`src/rtl/motor_atributos.sv`:
```
// Pet-attribute engine: N channels decaying on a prescaled tick, boosted by actions, with sticky death flag.
// Optional ATTR_CROSS_PENALTY_EN: a boost also decays the next channel (idx+1 mod N_ATTR).
module motor_atributos #(
    parameter int N_ATTR      = 3,
    parameter int WIDTH       = 8,
    parameter int TICK_DIV    = 50000000,
    parameter int DECAY_STEP  = 1,
    parameter int BOOST_STEP  = 16,
    parameter int INIT_VAL    = 128,
    parameter int CRIT_LVL    = 32,
    parameter int DEATH_TICKS = 8,
    localparam int IW         = (N_ATTR > 1) ? $clog2(N_ATTR) : 1
) (
    input  logic                    clk,
    input  logic                    rst_n,
    input  logic                    acao_valid,
    input  logic [IW-1:0]           acao_idx,
    output logic                    acao_ready,
    output logic [N_ATTR*WIDTH-1:0] attr_flat,
    output logic [N_ATTR-1:0]       critico,
    output logic                    tick,
    output logic                    morreu
);

    localparam int PW = (TICK_DIV > 1) ? $clog2(TICK_DIV) : 1;
    localparam int ZW = $clog2(DEATH_TICKS + 1);

    localparam logic [WIDTH-1:0] INIT_W     = WIDTH'(INIT_VAL);
    localparam logic [WIDTH-1:0] DEC_W      = WIDTH'(DECAY_STEP);
    localparam logic [WIDTH-1:0] BST_W      = WIDTH'(BOOST_STEP);
    localparam logic [PW-1:0]    PRESC_LAST = PW'(TICK_DIV - 1);
    localparam logic [ZW-1:0]    DEATH_W    = ZW'(DEATH_TICKS);

    typedef enum logic [2:0] {
        S_IDLE,
        S_DECAY,
        S_CHECK,
        S_BOOST,
        S_DEAD
    } state_t;

    state_t           r_state;
    logic [PW-1:0]    r_presc;
    logic [WIDTH-1:0] r_attr [N_ATTR];
    logic [IW-1:0]    r_k;
    logic [IW-1:0]    r_idx;
    logic [ZW-1:0]    r_zero_cnt;
    logic             r_pend;
    logic             r_run;
    logic             r_morreu;

    logic             w_tick;
    logic             w_ready;
    logic             w_any_zero;
    logic [ZW-1:0]    w_zero_inc;

    function automatic logic [WIDTH-1:0] sat_sub(input logic [WIDTH-1:0] v);
        return (v < DEC_W) ? '0 : v - DEC_W;
    endfunction

    function automatic logic [WIDTH-1:0] sat_add(input logic [WIDTH-1:0] v);
        logic [WIDTH:0] s;
        s = {1'b0, v} + {1'b0, BST_W};
        return s[WIDTH] ? '1 : s[WIDTH-1:0];
    endfunction

    assign w_tick     = (r_presc == PRESC_LAST) && (r_state != S_DEAD);
    // r_run keeps ready low for the first cycle out of reset; tick and a pending pass outrank actions
    assign w_ready    = r_run && (r_state == S_IDLE) && !w_tick && !r_pend;
    assign w_zero_inc = (r_zero_cnt == DEATH_W) ? DEATH_W : r_zero_cnt + ZW'(1);

    always_comb begin
        w_any_zero = 1'b0;
        attr_flat  = '0;
        critico    = '0;
        for (int i = 0; i < N_ATTR; i++) begin
            if (r_attr[i] == '0) w_any_zero = 1'b1;
            attr_flat[i*WIDTH +: WIDTH] = r_attr[i];
            critico[i] = int'(r_attr[i]) < CRIT_LVL;
        end
    end

    assign acao_ready = w_ready;
    assign tick       = w_tick;
    assign morreu     = r_morreu;

    always_ff @(posedge clk) begin
        if (!rst_n) begin
            r_presc <= '0;
        end else if (r_state != S_DEAD) begin
            r_presc <= (r_presc == PRESC_LAST) ? '0 : r_presc + PW'(1);
        end
    end

    always_ff @(posedge clk) begin
        if (!rst_n) begin
            r_state    <= S_IDLE;
            r_k        <= '0;
            r_idx      <= '0;
            r_zero_cnt <= '0;
            r_pend     <= 1'b0;
            r_run      <= 1'b0;
            r_morreu   <= 1'b0;
            for (int i = 0; i < N_ATTR; i++) r_attr[i] <= INIT_W;
        end else begin
            r_run <= 1'b1;
            case (r_state)
                S_IDLE: begin
                    if (w_tick || r_pend) begin
                        r_state <= S_DECAY;
                        r_k     <= '0;
                        r_pend  <= 1'b0;
                    end else if (acao_valid && w_ready) begin
                        r_state <= S_BOOST;
                        r_idx   <= acao_idx;
                    end
                end
                S_DECAY: begin
                    for (int i = 0; i < N_ATTR; i++) begin
                        if (r_k == IW'(i)) r_attr[i] <= sat_sub(r_attr[i]);
                    end
                    if (r_k == IW'(N_ATTR - 1)) r_state <= S_CHECK;
                    else                        r_k     <= r_k + IW'(1);
                    if (w_tick) r_pend <= 1'b1;
                end
                S_CHECK: begin
                    if (w_any_zero) begin
                        r_zero_cnt <= w_zero_inc;
                        if (w_zero_inc == DEATH_W) begin
                            r_state  <= S_DEAD;
                            r_morreu <= 1'b1;
                        end else begin
                            r_state <= S_IDLE;
                        end
                    end else begin
                        r_zero_cnt <= '0;
                        r_state    <= S_IDLE;
                    end
                    if (w_tick) r_pend <= 1'b1;
                end
                S_BOOST: begin
                    // an out-of-range idx matches no channel, so the action is simply consumed
                    for (int i = 0; i < N_ATTR; i++) begin
                        if (r_idx == IW'(i)) begin
                            r_attr[i] <= sat_add(r_attr[i]);
                        end
`ifdef ATTR_CROSS_PENALTY_EN
                        else if (N_ATTR > 1 && r_idx == IW'((i + N_ATTR - 1) % N_ATTR)) begin
                            r_attr[i] <= sat_sub(r_attr[i]);
                        end
`endif
                    end
                    r_state <= S_IDLE;
                    if (w_tick) r_pend <= 1'b1;
                end
                S_DEAD: begin
                    r_state <= S_DEAD;
                end
                default: r_state <= S_IDLE;
            endcase
        end
    end

endmodule
```
`config.mk`:
```
export PLATFORM = asap7
export DESIGN_NAME = motor_atributos
export DESIGN_NICKNAME = d
export VERILOG_FILES = /design/src/rtl/motor_atributos.sv
export SDC_FILE = /design/constraint.sdc
export NUM_CORES = 1
export LEC_CHECK = 0
export CAP_MARGIN = 5
export CORE_ASPECT_RATIO = 0.75
export CORE_MARGIN = 1.2
export CORE_UTILIZATION = 45
export CORNER = WC
export CTS_CLUSTER_DIAMETER = 15
export DETAILED_ROUTE_END_ITERATION = 8
export DONT_BUFFER_PORTS = 1
export HOLD_SLACK_MARGIN = 12.0
export PLACE_DENSITY = 0.67
export SKIP_CTS_REPAIR_TIMING = 1
export SYNTH_ARGS = -nofsm -noshare
export SYNTH_HDL_FRONTEND = slang
export SYNTH_SLANG_ARGS = --single-unit
```
`constraint.sdc`:
```
# times in ps, capacitances in fF
create_clock -name clk -period 830 [get_ports clk]
set_clock_uncertainty 5 [all_clocks]
set_input_delay 41.5 -clock clk [delete_from_list [all_inputs] [get_ports clk]]
set_output_delay 41.5 -clock clk [all_outputs]
set_load 3 [all_outputs]
```
==> out/metrics.cfg, run 1 <==
[status]
run_status=finished clean

[setup_path]
arrival_ps=527
cp-end-kind=output port
path_max_fanout=13
crit_required_ps=784
worst-setup-path-type=flip-flop to output port
cp-start-kind=flip-flop

[die]
die_h_um=12.13
die_area_um2=186.6
boundaryPins=35
core_area_um2=122.0
fp.dieW_um=15.38
rows=35
start_util_pct=46.62

[timing]
min_period_ps=573.5
tns_ps=0
hold_ws_ps=11.39
drv_slew=0
setup_slack_ps=256.5
rsz0062_at_grt=false
slew_headroom_pct=27.00
fmax_mhz=1744
finalHoldViolations=0
final-setup-viol-count=0
tightest_slew_ps=233.6
finalCritPeriodShare_pct=69.10

[finish]
fin_cells=522
fillers=648
n_antenna_cell=0
fin_nets=452
multi_input_area_um2=33.04
stdcell_area_um2=58.28
fin_util_pct=47.78
drive_gt1_share_pct=23.67
seqCellArea_um2=18.66
area_growth_pct=2.487

[logic_synthesis]
synthesis.area_um2=56.86
yosysWarnings=1
dominantRegCellSynth=DFFHQNx1
ys_seq_area_share_pct=32.82
syn_area_per_cell_um2=0.1225
synth-seq-cells=64
synth.distinct_cells=36
synth_cells=464
syn_nets=469
synth-async-reset-ratio_pct=0

[routing]
wl_um=1098
wl_m3_um=457
vias=4012
drt_pass1_iterations=3
drtAntennaViolNets=0
via_per_inst=7.686
dr_wl_m4_um=100
drt_iter0_markers=93
wirelength_m2_um=505
drc=0
wl_per_cell_um=2.103

[pwr]
powerDensity_nw_per_um2=3314
power_mw=0.1932
vdd_drop_max_uv=922.9
p_leak_nw=693.6

[cts]
cts_sinks=64
htree_levels=3
insertion_delay_ps=92
clock_path_buffers=2
clockRootBuffer=BUFx4
path_clk_slew_ps=32
cts_tree=built
cts_made_buffers=9

[grt]
grt-ovfl-total=0
track_usage_pct=7.329
grt_pass1_wl_um=1763
grt_pass1_vias=3594
grt_max_degree=43

[placed_design]
dp_hpwl_um=805
place_area_um2=56.10
place_congestion=0.5727
dp_cells=500
port_buffers=0
dp_worst_setup_slack_ps=336.6

[job]
cap_violations=0

[worst_hold_path]
min_path_type=input pin to flip-flop

metal layers:
metal,GRT usage [%],vias to the layer above,share of wire (%)
M1,-,1613,-
M2,19.39,2163,46
M3,11.85,206,42
M4,2.746,30,9.1
M5,2.312,0,3.1
M6,0,0,0
M7,0,-,0
synth_stat cells, types with 11 or more instances:
| library cell | instances | share of area, % |
|---|---|---|
| OA21x2 | 26 | 4.7 |
| AO21x1 | 35 | 5.4 |
| BUFx2 | 28 | 3.6 |
| OR3x1 | 22 | 3.4 |
| NAND2x1 | 26 | 4.0 |
| AND3x1 | 29 | 4.5 |
| NOR2x1 | 16 | 2.5 |
| OAI21x1 | 18 | 3.7 |
| OR4x1 | 15 | 2.7 |
| AOI22x1 | 11 | 2.8 |
| OA211x2 | 11 | 2.3 |
| AND4x1 | 17 | 3.1 |
| INVx1 | 54 | 4.2 |
| AND2x2 | 20 | 3.1 |
| DFFHQNx1 | 64 | 33 |
flip-flops by register name, indices dropped and copies added (netlist names):
register and count:
r_presc 26, r_k 2, morreu 1, r_idx 2
r_state 3, r_zero_cnt 4, r_pend 1, r_attr 24
r_run 1
final timing paths:
path,start,endpoint,slack [ps],cells past startpoint
worst max-delay path,r_state[2],acao_ready,257,4
worst min register to register,r_presc[5],r_presc[5],83,1
worst min-delay path,rst_n,r_run,11,1
worst max register to register,r_state[2],r_idx[1],304,6
area by class of cell:
| cell class | instances | area share [%] |
|---|---|---|
| Inverter | 54 | 4.053 |
| Clock buffer | 15 | 2.852 |
| Clock inverter | 1 | 0.1251 |
| Tap cell | 70 | 3.503 |
| Timing Repair Buffer | 6 | 0.7506 |
| Sequential cell | 64 | 32.02 |
| Multi-Input combinational cell | 312 | 56.69 |
worst max-delay path: stages, from the launching register on:
cell and delay (ps):
DFFHQNx1 114, INVx1 77, AND2x2 66, OR5x1 111, AND4x1 64
logic make-up (layout without fill, tap and decap cells):
logic type / count (synthesis) / count (layout) / synth area share, %
compound gates: 128 / 128 / 26.05
simple gates: 175 / 175 / 29.51
buf+inv: 88 / 76 / 9.077
flops: 64 / 64 / 32.82
xor+xnor: 9 / 9 / 2.538
placed cells by master, fill, tap and decap left out, drive strengths merged:
| cell | instances |
|---|---|
| NAND2 | 26 |
| AND2 | 21 |
| OA33 | 1 |
| OA211 | 11 |
| AOI22 | 11 |
| AO32 | 2 |
| OR3 | 22 |
| NOR3 | 1 |
| AOI211 | 6 |
| OR5 | 10 |
| OA22 | 2 |
| OAI21 | 18 |
| AO33 | 1 |
| XOR2 | 5 |
| AO211 | 1 |
| AO31 | 2 |
| AO221 | 2 |
| INV | 55 |
| BUF | 21 |
| OR4 | 15 |
| AND5 | 4 |
| AND4 | 17 |
| AOI21 | 7 |
| OA21 | 26 |
| XNOR2 | 4 |
| DFFHQN | 64 |
| OAI22 | 3 |
| AND3 | 29 |
| NAND3 | 4 |
| OR2 | 10 |
| NOR2 | 16 |
| AO21 | 35 |
where the power goes:
| group | switching, mW | leakage, nW | total [mW] | internal [mW] |
|---|---|---|---|---|
| clock network | 0.0251 | 28.6 | 0.0524 | 0.0272 |
| registers | 0.0105 | 171 | 0.0917 | 0.0811 |
| logic | 0.0273 | 494 | 0.0490 | 0.0213 |
No activity file was read; power rests on OpenSTA's default activity.
==> inputs of run 2 (changes only) <==
--- a/config.mk
+++ b/config.mk
@@ -5,6 +5,7 @@
 export SDC_FILE = /design/constraint.sdc
 export NUM_CORES = 1
 export LEC_CHECK = 0
+export ABC_AREA = 1
 export CAP_MARGIN = 5
 export CORE_ASPECT_RATIO = 0.75
 export CORE_MARGIN = 1.2
==> constraint.sdc (replaced) <==
# times in ps, capacitances in fF
create_clock -name clk -period 600 [get_ports clk]
set_clock_uncertainty 5 [all_clocks]
set_input_delay 30 -clock clk [delete_from_list [all_inputs] [get_ports clk]]
set_output_delay 30 -clock clk [all_outputs]
set_load 3 [all_outputs]
==> run 2 against run 1 <==
  * Worst setup slack lost 140 ps
  * Synthesized cell count up 5.0%
  * Wire length fell by 10%
  * Total power increased by 64%
  * Clock-buffer cell count shrank 2
  * Clock power rose by 120%
  * Cell count grew 10%
  * Critical path depth grew 3
  * Register-to-register slack worse by 190 ps
  * Critical path type is now flip-flop to flip-flop
  * Combinational power increased by 62%
==> out/metrics.cfg, run 2 <==
[status]
run_status=finished clean  ; unchanged

[finish]
drive_gt1_share_pct=22.73  ; was 23.67%
fin_util_pct=51.04  ; was 47.78%
largest-register=r_presc  ; unchanged
top_regs=r_presc (26), r_attr (24), r_zero_cnt (4)  ; unchanged
fillers=640  ; was 648
largest_register_ffs=26  ; unchanged
area_growth_pct=8.904  ; was 2.487%
stdcell_area_um2=62.77  ; was 58.28 µm²
seqCellArea_um2=18.66  ; unchanged
n_antenna_cell=0  ; unchanged
final_cell_mix=INVx1 (76), DFFHQNx1 (64), NAND2x1 (57)  ; was DFFHQNx1 (64), INVx1 (54), AO21x1 (35)
multi_input_area_um2=34.31  ; was 33.04 µm²
fin_nets=506  ; was 452
final_common_cell=INVx1  ; was DFFHQNx1
fin_cells=576  ; was 522

[die]
die_h_um=12.20  ; was 12.13 µm
start_util_pct=46.86  ; was 46.62%
boundaryPins=35  ; unchanged
die_area_um2=188.7  ; was 186.6 µm²
core_area_um2=123.0  ; was 122.0 µm²
fp.dieW_um=15.47  ; was 15.38 µm
rows=35  ; unchanged

[logic_synthesis]
ys_seq_area_share_pct=32.38  ; was 32.82%
synth_top_area_cell=DFFHQNx1  ; unchanged
synth_cells=487  ; was 464
yosys-top-cells-count=INVx1 (76), DFFHQNx1 (64), NAND2x1 (57)  ; was DFFHQNx1 (64), INVx1 (54), AO21x1 (35)
synthesis.area_um2=57.64  ; was 56.86 µm²
yosysMostFrequentCell=INVx1  ; was DFFHQNx1
synth-seq-cells=64  ; unchanged
synth-async-reset-ratio_pct=0  ; unchanged
synth.distinct_cells=36  ; unchanged
synth.area.top_cells=DFFHQNx1 (32%), NAND2x1 (8.7%), AOI21x1 (7.9%)  ; was DFFHQNx1 (33%), AO21x1 (5.4%), OA21x2 (4.7%)
netlist.area_leader.share_pct=32.38  ; was 32.82%
dominantRegCellSynth=DFFHQNx1  ; unchanged
yosysWarnings=1  ; unchanged
syn_nets=492  ; was 469
syn_area_per_cell_um2=0.1183  ; was 0.1225 µm²

[routing]
wl_per_cell_um=1.707  ; was 2.103 µm
via_per_inst=6.615  ; was 7.686
drc=0  ; unchanged
drtAntennaViolNets=0  ; unchanged
drt_iter0_markers=55  ; was 93
vias=3810  ; was 4012
wl_um=983  ; was 1098 µm
drt_pass1_iterations=4  ; was 3

[grt]
grt_pass1_wl_um=1607  ; was 1763 µm
grt_max_degree=23  ; was 43
grt_pass1_vias=3487  ; was 3594
grt-ovfl-total=0  ; unchanged
track_usage_pct=6.503  ; was 7.329%

[setup_path]
crit_slowest_cell=DFFHQNx1  ; unchanged
cp-start-kind=flip-flop  ; unchanged
arrival_ps=548  ; was 527 ps
crit_required_ps=662  ; was 784 ps
cp-end-kind=flip-flop  ; was output port
path_max_fanout=10  ; was 13
slowest_delay_ps=111  ; was 114 ps
worst-setup-path-type=flip-flop to flip-flop  ; was flip-flop to output port
path_cells=INVx1 > AND3x1 > AND2x2 > AO21x1 > BUFx2 > AOI21x1 > AOI22x1  ; was INVx1 > AND2x2 > OR5x1 > AND4x1
worstRegToRegCells=7  ; was 6

[worst_hold_path]
min_path_type=input pin to flip-flop  ; unchanged
hold_depth=3  ; was 1

[timing]
tightest_slew_ps=135.7  ; was 233.6 ps
finalHoldViolations=0  ; unchanged
final-setup-viol-count=0  ; unchanged
tns_ps=0  ; unchanged
finalCritPeriodShare_pct=81.01
rsz0062_at_grt=false  ; unchanged
slew_headroom_pct=57.60  ; was 27.00%
hold_ws_ps=15.13  ; was 11.39 ps
drv_slew=0  ; unchanged
min_period_ps=486.0
fmax_mhz=2057

[cts]
cts_tree=built  ; unchanged
cts_made_buffers=9  ; unchanged
clock_path_buffers=2  ; unchanged
clockRootBuffer=BUFx4  ; unchanged
path_clk_slew_ps=34  ; was 32 ps
cts_sinks=64  ; unchanged
insertion_delay_ps=92  ; about the same
htree_levels=3  ; unchanged

[pwr]
p_leak_nw=726.7  ; was 693.6 nW
vdd_drop_max_uv=1464  ; was 922.9 µV
powerDensity_nw_per_um2=5043  ; was 3314 nW/µm²

[placed_design]
port_buffers=0  ; unchanged
place_congestion=0.5398  ; was 0.5727
dp_cells=547  ; was 500
dp_hpwl_um=765.7  ; was 805 µm
place_area_um2=58.93  ; was 56.10 µm²

[job]
cap_violations=0  ; unchanged

==> run 2: critical path: cells and delay by family, from the launching register on <==
kind            cells  cell delay [ps]
flops               1              111
compound gates      3              132
buf+inv             2              113
simple gates        2               97
==> run 2: logic make-up after synthesis <==
kind of cell	count (synthesis)	share of synthesized area, %
compound gates	117	22.44
xor+xnor	13	3.618
buf+inv	94	8.095
flops	64	32.38
simple gates	199	33.47
==> run 2: power breakdown <==
part	leakage, nW	switching, mW	internal (mW)
clock network	57.6	0.0392	0.0749
registers	176	0.0106	0.112
logic	493	0.0458	0.0330
total	727	0.0957	0.220
==> run 2: cell type report <==
type / count / area share (%)
inverters: 82 / 6.016
flip-flops and latches: 64 / 29.73
well taps: 70 / 3.252
multi-input cells: 329 / 54.66
repair buffers: 15 / 1.742
clock buffers: 13 / 4.251
clock inverters: 3 / 0.3484
==> run 2: final timing paths <==
path               from             to  slack [ps]
min reg2reg  r_presc[3]     r_presc[3]          73
min               rst_n  r_attr[0][15]          15
max          r_state[0]  r_attr[0][22]         114
max reg2reg  r_state[0]  r_attr[0][22]         114
==> run 2: stage by stage <==
stage          power (mW)  setup WS [ps]
6_report           0.3165          114.0
5_1_grt            0.3268          86.60
4_1_cts            0.3160          109.4
3_5_place_dp       0.2039          121.8
3_3_place_gp       0.2025          137.8
2_1_floorplan      0.1976          176.1
==> run 2: routing by layer <==
metal,vias up,track usage [%],wire [µm]
M7,-,0,0
M6,0,0,0
M5,0,1.863,26
M4,30,3.158,87
M3,171,11.26,423
M2,2021,15.66,445
M1,1588,-,-
==> inputs of run 3 (changes only) <==
--- a/config.mk
+++ b/config.mk
@@ -5,7 +5,7 @@
 export SDC_FILE = /design/constraint.sdc
 export NUM_CORES = 1
 export LEC_CHECK = 0
-export ABC_AREA = 1
+export ABC_AREA = 0
 export CAP_MARGIN = 5
 export CORE_ASPECT_RATIO = 0.75
 export CORE_MARGIN = 1.2
@@ -15,7 +15,7 @@
 export DETAILED_ROUTE_END_ITERATION = 8
 export DONT_BUFFER_PORTS = 1
 export HOLD_SLACK_MARGIN = 12.0
-export PLACE_DENSITY = 0.67
+export PLACE_DENSITY = 0.69
 export SKIP_CTS_REPAIR_TIMING = 1
 export SYNTH_ARGS = -nofsm -noshare
 export SYNTH_HDL_FRONTEND = slang
==> constraint.sdc (replaced) <==
# times in ps, capacitances in fF
create_clock -name clk -period 420 [get_ports clk]
set_clock_uncertainty 5 [all_clocks]
set_input_delay 21 -clock clk [delete_from_list [all_inputs] [get_ports clk]]
set_output_delay 21 -clock clk [all_outputs]
set_load 3 [all_outputs]
==> run 3 against run 2 <==
  * Sequential share of layout area fell by 2.4 points
  * Core utilization rose by 4.9 points
  * Die area shrank 1.1%
  * Critical path type is now flip-flop to output port
  * The run now ends with setup timing unresolved
  * Highest routed layer unchanged
==> out/metrics.cfg, run 3 (synthesis gave the netlist of run 1 again) <==
[status]
run_status=complete, but fails checks  ; was finished clean
violations=setup timing

[routing]
drc=0  ; unchanged
vias=4714  ; was 3810
wl_m3_um=553  ; was 423 µm
drt_pass1_iterations=4  ; unchanged
wl_per_cell_um=1.957  ; was 1.707 µm
wirelength_m2_um=522  ; was 445 µm
drtAntennaViolNets=0  ; unchanged
wl_um=1237  ; was 983 µm
dr_wl_m4_um=136  ; was 87 µm
via_per_inst=7.459  ; was 6.615
drt_iter0_markers=99  ; was 55

[die]
boundaryPins=35  ; unchanged
die_h_um=12.13  ; was 12.20 µm
rows=35  ; unchanged
core_area_um2=122.0  ; was 123.0 µm²
start_util_pct=46.62  ; was 46.86%
die_area_um2=186.6  ; was 188.7 µm²
fp.dieW_um=15.38  ; was 15.47 µm

[finish]
drive_gt1_share_pct=40.57  ; was 22.73%
top_regs=r_presc (26), r_attr (24), r_zero_cnt (4)  ; unchanged
final_cell_mix=BUFx2 (95), DFFHQNx1 (64), INVx1 (52)  ; was INVx1 (76), DFFHQNx1 (64), NAND2x1 (57)
largest-register=r_presc  ; unchanged
fin_nets=562  ; was 506
largest_register_ffs=26  ; unchanged
area_growth_pct=19.87  ; was 8.904%
final_common_cell=BUFx2  ; was INVx1
stdcell_area_um2=68.16  ; was 62.77 µm²
n_antenna_cell=0  ; unchanged
fin_cells=632  ; was 576

[setup_path]
path_cells=OR4x1 > OR4x1 > OR5x2 > BUFx3 > AND4x2  ; was INVx1 > AND3x1 > AND2x2 > AO21x1 > BUFx2 > AOI21x1 > AOI22x1
crit_slowest_cell=DFFHQNx1  ; unchanged
cp-start-kind=flip-flop  ; unchanged
cp_top_family=simple AND/OR/NAND/NOR gates  ; was compound AO/OA/AOI/OAI gates
path_max_fanout=3  ; was 10
arrival_ps=461  ; was 548 ps
critPathBufInv=1  ; was 2
cp-end-kind=output port  ; was flip-flop
slowest_delay_ps=85  ; was 111 ps
crit_required_ps=394  ; was 662 ps
worst-setup-path-type=flip-flop to output port  ; was flip-flop to flip-flop
path_common_cell=OR4x1

[cts]
cts_tree=built  ; unchanged
clock_path_buffers=2  ; unchanged
clockRootBuffer=BUFx4  ; unchanged
path_clk_slew_ps=35  ; was 34 ps
insertion_delay_ps=93  ; was 92 ps
htree_levels=3  ; unchanged
cts_made_buffers=9  ; unchanged
cts_sinks=64  ; unchanged

[worst_hold_path]
min_path_type=input pin to flip-flop  ; unchanged

[placed_design]
dp_cells=593  ; was 547
place_congestion=0.5857  ; was 0.5398
dp_hpwl_um=917.4  ; was 765.7 µm
port_buffers=0  ; unchanged
place_area_um2=63.69  ; was 58.93 µm²

[timing]
min_period_ps=486.6
drv_slew=0  ; unchanged
finalHoldViolations=0  ; unchanged
final-setup-viol-count=21  ; was 0
setup_slack_ps=-66.56  ; was 114.0 ps
fmax_mhz=2055
finalCritPeriodShare_pct=115.8
rsz0062_at_grt=true  ; was false
tightest_slew_ps=130.8  ; was 135.7 ps
slew_headroom_pct=59.13  ; was 57.60%

[pwr]
powerDensity_nw_per_um2=6328  ; was 5043 nW/µm²
vdd_drop_max_uv=1817  ; was 1464 µV
p_leak_nw=903.6  ; was 726.7 nW

[grt]
grt_pass1_vias=4065  ; was 3487
grt-ovfl-total=0  ; unchanged
track_usage_pct=7.820  ; was 6.503%
grt_pass1_wl_um=1898  ; was 1607 µm
grt_max_degree=43  ; was 23

[job]
cap_violations=0  ; unchanged

[run 3: cell types whose count changed in the layout (fill, tap and decap cells not counted), sizes merged, moves of 9 or more]
cell   previous run  this run
AND4              3        17
OR5               0        10
OR3               4        22
OR4               1        15
AND2             30        21
OA21             14        26
NOR2             53        16
NAND2            59        26
AOI21            39         7
INV              85        58
BUF              28       128
[run 3: layout make-up]
class / count / area, µm²
inverters: 54 / 2.391
clock inverters: 4 / 0.3499
well taps: 70 / 2.041
clock buffers: 12 / 1.910
fillers: 652 / 53.80
flip-flops and latches: 64 / 18.66
repair buffers: 116 / 9.258
multi-input cells: 312 / 33.55
[run 3: worst reg2reg max path, stage by stage (launching register included)]
cell and delay [ps]:
DFFHQNx1 85, OR4x1 69, OR4x1 61, OR5x2 81, BUFx2 47, BUFx2 37, AND4x1 25, OA21x2 36
[run 3: per-stage QoR]
step / TNS, ps / hold WS [ps] / utilization (%) / power [mW] / setup WS, ps
6_report: -341.6 / 25.85 / 55.89 / 0.4313 / -66.56
3_5_place_dp: -137.8 / 7.729 / 52.22 / 0.2984 / -11.92
5_1_grt: -516.9 / 20.35 / 55.89 / 0.4436 / -79.98
4_1_cts: -389.9 / -99.24 / 54.07 / 0.4257 / -114.0
3_3_place_gp: -70.10 / 7.677 / 52.22 / 0.2963 / -7.726
2_1_floorplan: -248.2 / -0.02250 / - / 0.2775 / -28.96
[run 3: per-layer routing]
layer	part of all wire (%)	vias to the layer above	track usage, %
M5	1.9	0	1.783
M2	42	2569	20.10
M3	45	283	13.51
M7	0	-	0
M1	-	1833	-
M4	11	29	3.089
M6	0	0	0
[run 3: power by group]
group / internal (mW) / switching [mW]
combinational: 0.0580 / 0.0722
sequential: 0.160 / 0.00857
clock: 0.0748 / 0.0569
[run 3: final timing paths]
kind / from / end / slack, ps / cells after the start
min reg2reg: r_attr[0][23] / r_attr[0][23] / 89 / 1
min: acao_idx[0] / r_idx[0] / 26 / 4
max: r_presc[23] / acao_ready / -67 / 5
max reg2reg: r_presc[23] / r_k[0] / -28 / 7
